`src/rtl/pipe_stage_reg.sv`:
```
// pipe_stage_reg: pipeline stage register with flush, freeze (hold or bubble), operand forwarding and stall counting
module pipe_stage_reg #(
    parameter int DW        = 16,
    parameter int NOPS      = 2,
    parameter int NFWD      = 3,
    parameter int CTRLW     = 3,
    parameter int HOLD_MODE = 1,
    parameter int CW        = 8
) (
    input  logic                 clk,
    input  logic                 rst,
    input  logic                 freeze,
    input  logic                 br_taken,
    input  logic                 valid_in,
    input  logic [DW-1:0]        pc_in,
    input  logic [DW-1:0]        pc2_in,
    input  logic [DW-1:0]        IR_in,
    input  logic [CTRLW-1:0]     alu_ctrl_in,
    input  logic                 reg_wr_en_in,
    input  logic                 mem_wr_en_in,
    input  logic [NOPS*DW-1:0]   opnd_in,
    input  logic [NFWD*DW-1:0]   fwd_data,
    input  logic [NOPS*NFWD-1:0] fwd_en,
    output logic                 valid_out,
    output logic [DW-1:0]        pc_out,
    output logic [DW-1:0]        pc2_out,
    output logic [DW-1:0]        IR_out,
    output logic [CTRLW-1:0]     alu_ctrl_out,
    output logic                 reg_wr_en_out,
    output logic                 mem_wr_en_out,
    output logic [NOPS*DW-1:0]   opnd_out,
    output logic [CW-1:0]        stall_cnt,
    output logic                 stall_sat
);

    logic [NOPS*DW-1:0] opnd_sel;
    logic [NOPS*DW-1:0] opnd_frz;
    logic [NOPS-1:0]    fwd_any;

    // Per-channel forwarding mux: scanning from the top down lets the lowest source index win
    always_comb begin
        opnd_sel = opnd_in;
        opnd_frz = opnd_out;
        fwd_any  = '0;
        for (int j = 0; j < NOPS; j++) begin
            for (int k = NFWD - 1; k >= 0; k--) begin
                if (fwd_en[j*NFWD+k]) begin
                    opnd_sel[j*DW +: DW] = fwd_data[k*DW +: DW];
                    fwd_any[j] = 1'b1;
                end
            end
            if (fwd_any[j]) opnd_frz[j*DW +: DW] = opnd_sel[j*DW +: DW];
        end
    end

    // Stage register: reset beats flush, flush beats freeze, freeze beats advance
    always_ff @(posedge clk) begin
        if (rst) begin
            valid_out     <= 1'b0;
            pc_out        <= '0;
            pc2_out       <= '0;
            IR_out        <= '0;
            alu_ctrl_out  <= '0;
            reg_wr_en_out <= 1'b0;
            mem_wr_en_out <= 1'b0;
            opnd_out      <= '0;
        end else if (br_taken) begin
            valid_out     <= 1'b0;
            pc_out        <= pc_in;
            pc2_out       <= pc2_in;
            IR_out        <= IR_in;
            alu_ctrl_out  <= alu_ctrl_in;
            reg_wr_en_out <= 1'b0;
            mem_wr_en_out <= 1'b0;
            opnd_out      <= opnd_sel;
        end else if (freeze) begin
            if (HOLD_MODE == 0) begin
                valid_out     <= 1'b0;
                pc_out        <= '0;
                pc2_out       <= '0;
                IR_out        <= '0;
                alu_ctrl_out  <= '0;
                reg_wr_en_out <= 1'b0;
                mem_wr_en_out <= 1'b0;
                opnd_out      <= '0;
            end else begin
                opnd_out <= opnd_frz;
            end
        end else begin
            valid_out     <= valid_in;
            pc_out        <= pc_in;
            pc2_out       <= pc2_in;
            IR_out        <= IR_in;
            alu_ctrl_out  <= alu_ctrl_in;
            reg_wr_en_out <= reg_wr_en_in & valid_in;
            mem_wr_en_out <= mem_wr_en_in & valid_in;
            opnd_out      <= opnd_sel;
        end
    end

    // Stall counter: counts frozen cycles of a live instruction, saturating, cleared on any non-freeze
    always_ff @(posedge clk) begin
        if (rst || br_taken || !freeze) stall_cnt <= '0;
        else if (valid_out && !stall_sat) stall_cnt <= stall_cnt + CW'(1);
    end

    assign stall_sat = &stall_cnt;

endmodule

```
`config.mk`:
```
export PLATFORM = ihp-sg13g2
export DESIGN_NAME = pipe_stage_reg
export DESIGN_NICKNAME = d
export VERILOG_FILES = /design/src/rtl/pipe_stage_reg.sv
export SDC_FILE = /design/constraint.sdc
export NUM_CORES = 1
export LEC_CHECK = 0
export ABC_CLOCK_PERIOD_IN_PS = 2150
export BUFFER_PORTS_ARGS = -buffer_cell sg13g2_buf_2
export CORE_MARGIN = 18
export CORE_UTILIZATION = 53
export CTS_CLUSTER_SIZE = 8
export DETAILED_ROUTE_END_ITERATION = 8
export PLACE_DENSITY = 0.92
export SLEW_MARGIN = 20
export SYNTH_ARGS = -nofsm -noshare
export SYNTH_HDL_FRONTEND = slang
export SYNTH_SLANG_ARGS = --single-unit
```
`constraint.sdc`:
```
create_clock -name clk -period 2.15 [get_ports clk]
set_input_delay 0.1075 -clock clk [delete_from_list [all_inputs] [get_ports clk]]
set_output_delay 0.1075 -clock clk [all_outputs]
set_load 0.01 [all_outputs]
```
* Word level (Yosys, flattened, before mapping)
Cells that the tools add are included.
Cells by class: divide/modulo/power cells 0, order comparisons 0, bitwise logic cells 2, reduce and logical (&&, ||, !) cells 7, multiplexer cells 24, shifts and indexed selects 0, $add $sub $neg 1, equality and inequality tests 3, $mul 0
Operators by type and width (number):
- 2-to-1 mux 16 bit | 14
- 2-to-1 mux 32 bit | 2
- adder 8 x 1 -> 8 bit, second input constant | 1
- AND reduction 8 bit | 1
- 2-to-1 mux 1 bit | 6
- 2-to-1 mux 3 bit | 2
- inequality test 3 x 1 -> 1 bit, second input constant | 2
- bitwise AND 1 bit | 2
- zero test 1 bit | 2
- logical OR 1 bit | 2
- inequality test 2 x 1 -> 1 bit, second input constant | 1
- OR reduction 2 bit | 1
- logical AND 1 bit | 1
Storage, ports and cells: bits in registers 94, memories kept 0, latch bits 0, input bits 144, RAM bits 0, bits in read-only memories 0

* Logic depth before layout (Yosys ltp)
word-level depth 6, depth in mapped cells 7

* Worst setup path after synthesis
OpenSTA, ideal clock, no wires.
path type reg2reg, start reg stall_cnt[0], end reg stall_cnt[2], buffers on the path 0, required time 2034 ps, path slack 1137 ps, cell stages (with the launch flop) 5, arrival 897 ps, setup time 116 ps, cells stage by stage dfrbpq_1 -> nand2_1 -> nor4_1 -> nand2b_1 -> and2_1
Between the ends: word-level cells in the longest chain between the ends 3, elaborated cells on any way between the ends 4
RTL lines:
- start: declaration | line 32 | output logic [CW-1:0] stall_cnt,
- start signal: assignment | line 104 | else if (valid_out && !stall_sat) stall_cnt <= stall_cnt + CW'(1);
- AND reduction 8 bit | line 107 | assign stall_sat = &stall_cnt;
- net stall_sat | line 33 | output logic stall_sat
- zero test 1 bit | line 104
- logical AND 1 bit | line 104
The timed path passes the listed nets, and every way through them passes these cells. A chain may end at the register's enable or synchronous reset.

* Final worst setup path
start in br_taken, end reg pc_out[3]
Between the ends: word-level cells in the longest chain between the ends 1, elaborated cells on any way between the ends 2
RTL lines:
- start: declaration | line 13 | input logic br_taken,
- inequality test 2 x 1 -> 1 bit (no source line) / 2-to-1 mux 16 bit (equally long branches)
- end signal: assignment | line 69 | pc_out <= pc_in;
- end signal: assignment | line 91 | pc_out <= pc_in;
- end: declaration | line 25 | output logic [DW-1:0] pc_out,
Several ways; a longest one is shown, not always the timed one.

==> flow_metrics.tcl <==
set metrics [dict create \
    die_x_um 166.2 \
    cts.clk_slew.worst_paths_ns 0.04 \
    r2r-start "stall_cnt[3]$_SDFFE_PP0P_" \
    slew_headroom 0.8343 \
    grt_pass1_vias 5663 \
    grt_util_all_layers 0.1336 \
    synth_area_sq_mm 0.008985 \
    clock_sinks 94 \
    fin_cells 1014 \
    worstHoldPathType "in -> reg" \
    drv_fanout 1 \
    place_inst 932 \
    fin_crit_ns 1.611 \
    hp-start "fwd_data[8]" \
    wl_metal2_um 13700 \
    grt-ovfl-total 0 \
    grt_max_degree 17 \
    fin_tns_setup_ns 0 \
    grt_pass1_wl_um 41350 \
    max_freq_mhz 620.8 \
    dr_wl_metal3_um 12450 \
    n_tap_cell 0 \
    diodes 0 \
    vdd_drop_max_mv 5.497 \
    max-cap-violations 0 \
    layout_common_cells "buf_2, nand2_1, dfrbpq_1, tiehi, a21oi_1" \
    port_buffers 238 \
    rows 34 \
    synth_comb_area_leader "simple AND/OR/NAND/NOR gates" \
    synth_compound_area_frac 0.1817 \
    drive_above_1_share 0.2535 \
    start_util 0.5394 \
    final_util 0.7985 \
    worstMarginPinSlew_ns 0.4155 \
    cts_buffers 17 \
    wl_per_cell_um 27.64 \
    route.vias.total 5766 \
    nets 1158 \
    syn2layout_area_growth_pct 48.02 \
    clock_latency_ns 0.33 \
    rsz0062_at_grt "false" \
    synth.distinct_cells 26 \
    wl_metal4_um 1864 \
    synth_mux_area_frac 0.03433 \
    outcome "finished, violations left" \
    core_area_sq_mm 0.01666 \
    powerDensity_mw_per_mm2 306.5 \
    cp-end-kind "flop" \
    root_buffer "buf_4" \
    drcViolationCount 0 \
    first_pass_iters 5 \
    finalHoldViolCount 0 \
    clockBufferDepth 2 \
    leakage_nw 319.3 \
    worstPathArrival_ns 1.83 \
    die_area_sq_mm 0.02762 \
    synth_cells 590 \
    setup-violations-final 0 \
    path_max_fanout 7 \
    slew_viol_final 0 \
    crit_type "in -> reg" \
    ant_nets 0 \
    layout_commonest_cell "buf_2" \
    crit_required_ns 2.37 \
    dp_hpwl_um 19660 \
    die_h_um 166.2 \
    boundaryPins 239 \
    antenna_found_initial 0 \
    timing.final.crit_share 0.7493 \
    violations "fanout limit" \
    avgSynthCellArea_sq_um 15.23 \
    synth-xor-area-share 0 \
    vias_per_cell 5.686 \
    drt-initial-drc-count 379 \
    h-tree-depth 4 \
    synthSimpleGateAreaFrac 0.2044 \
    start_kind "primary input" \
    drt_wl_total_um 28020 \
    place.gp.congestion 0.6136 \
    ys_warn_count 1 \
    skew_ns 0.001997 \
    ys_seq_area_frac 0.5125 \
    cts_tree "done" \
    yosys_register_bits 94 \
    startpoint "br_taken" \
]
-- registers in the layout, summed over array words and instances (netlist names) --
register / flops
opnd_out: 32
IR_out: 16
pc2_out: 16
pc_out: 16
stall_cnt: 8
alu_ctrl_out: 3
mem_wr_en_out: 1
reg_wr_en_out: 1
valid_out: 1
-- final timing paths --
kind                               end  slack (ns)  depth (start not counted)
min reg2reg  opnd_out[14]$_SDFFE_PP0P_        0.29                          2
min          opnd_out[24]$_SDFFE_PP0P_        0.02                          3
max             pc_out[3]$_SDFFE_PP0P_        0.54                          9
max reg2reg  stall_cnt[1]$_SDFFE_PP0P_        1.02                          4
-- layer usage --
metal   part of all wire  track usage
Metal5           0.00029            0
Metal4             0.067     0.005403
Metal3              0.44       0.2056
Metal2              0.49       0.3404
-- power breakdown --
group,internal (W),switching [W]
Clock,0.000564,0.000447
Combinational,0.000270,0.000279
Sequential,0.00248,0.0000392
-- per-stage QoR --
stage | hold WS (ns) | instance area, sq um | total power (W) | worst slack (ns)
after floorplan | 0.1662 | 9660 | 0.002750 | 1.137
after global placement | 0.2590 | 11870 | 0.002970 | 0.8326
after detailed placement | 0.2677 | 11870 | 0.002985 | 0.7547
after CTS | 0.0008182 | 13230 | 0.004039 | 0.5988
after global routing | 0.004825 | 13300 | 0.004203 | 0.4699
final | 0.01623 | 13300 | 0.004076 | 0.5391
-- cells by family after synthesis --
| logic type | count (synthesis) |
|---|---|
| AND/OR/NAND/NOR | 222 |
| AO/OA/AOI/OAI | 169 |
| flip-flops | 94 |
| other | 1 |
| multiplexers | 17 |
| buffers and inverters | 87 |
-- cell usage after synthesis (all sizes together) --
cell type	number	area share
nand2	136	0.11
dfrbpq	94	0.51
a21oi	90	0.091
o21ai	57	0.058
buf	50	0.044
inv	37	0.022
mux2	17	0.034
a221oi	16	0.026
nand2b	16	0.016
nand3	15	0.015
nand3b	13	0.018
nor3	13	0.013
nor2	11	0.0089
nor2b	6	0.0061
nor4	6	0.0097
a22oi	5	0.0060
and2	3	0.0030
a21o	1	0.0014
and3	1	0.0014
and4	1	0.0016
or2	1	0.0010
tiehi	1	0.00081
-- what timing repair did --
item | CTS | global route
gates resized for setup | 0 | 0
setup buffers | 0 | 0
endpoints found under the setup margin | 0 | 0
hold buffers | 59 | 4
endpoints found under the hold margin | 58 | 4
-- critical path, stage by stage --
cell           delay (ns)
dlygate4sd3_1        0.35
buf_2                0.10
nand2b_1             0.12
buf_1                0.19
buf_1                0.20
buf_1                0.20
nand2_1              0.09
a21oi_1              0.08
dlygate4sd3_1        0.37
-- area by class of cell --
cell class / instances / area (sq um)
Clock buffer: 17 / 391.9
Clock inverter: 2 / 10.89
Fill cell: 646 / 3357
Inverter: 37 / 201.4
Multi-Input combinational cell: 408 / 3778
Sequential cell: 94 / 4605
Tie cell: 94 / 682.2
Timing Repair Buffer: 362 / 3631
Power figures use the tool's default switching activity.
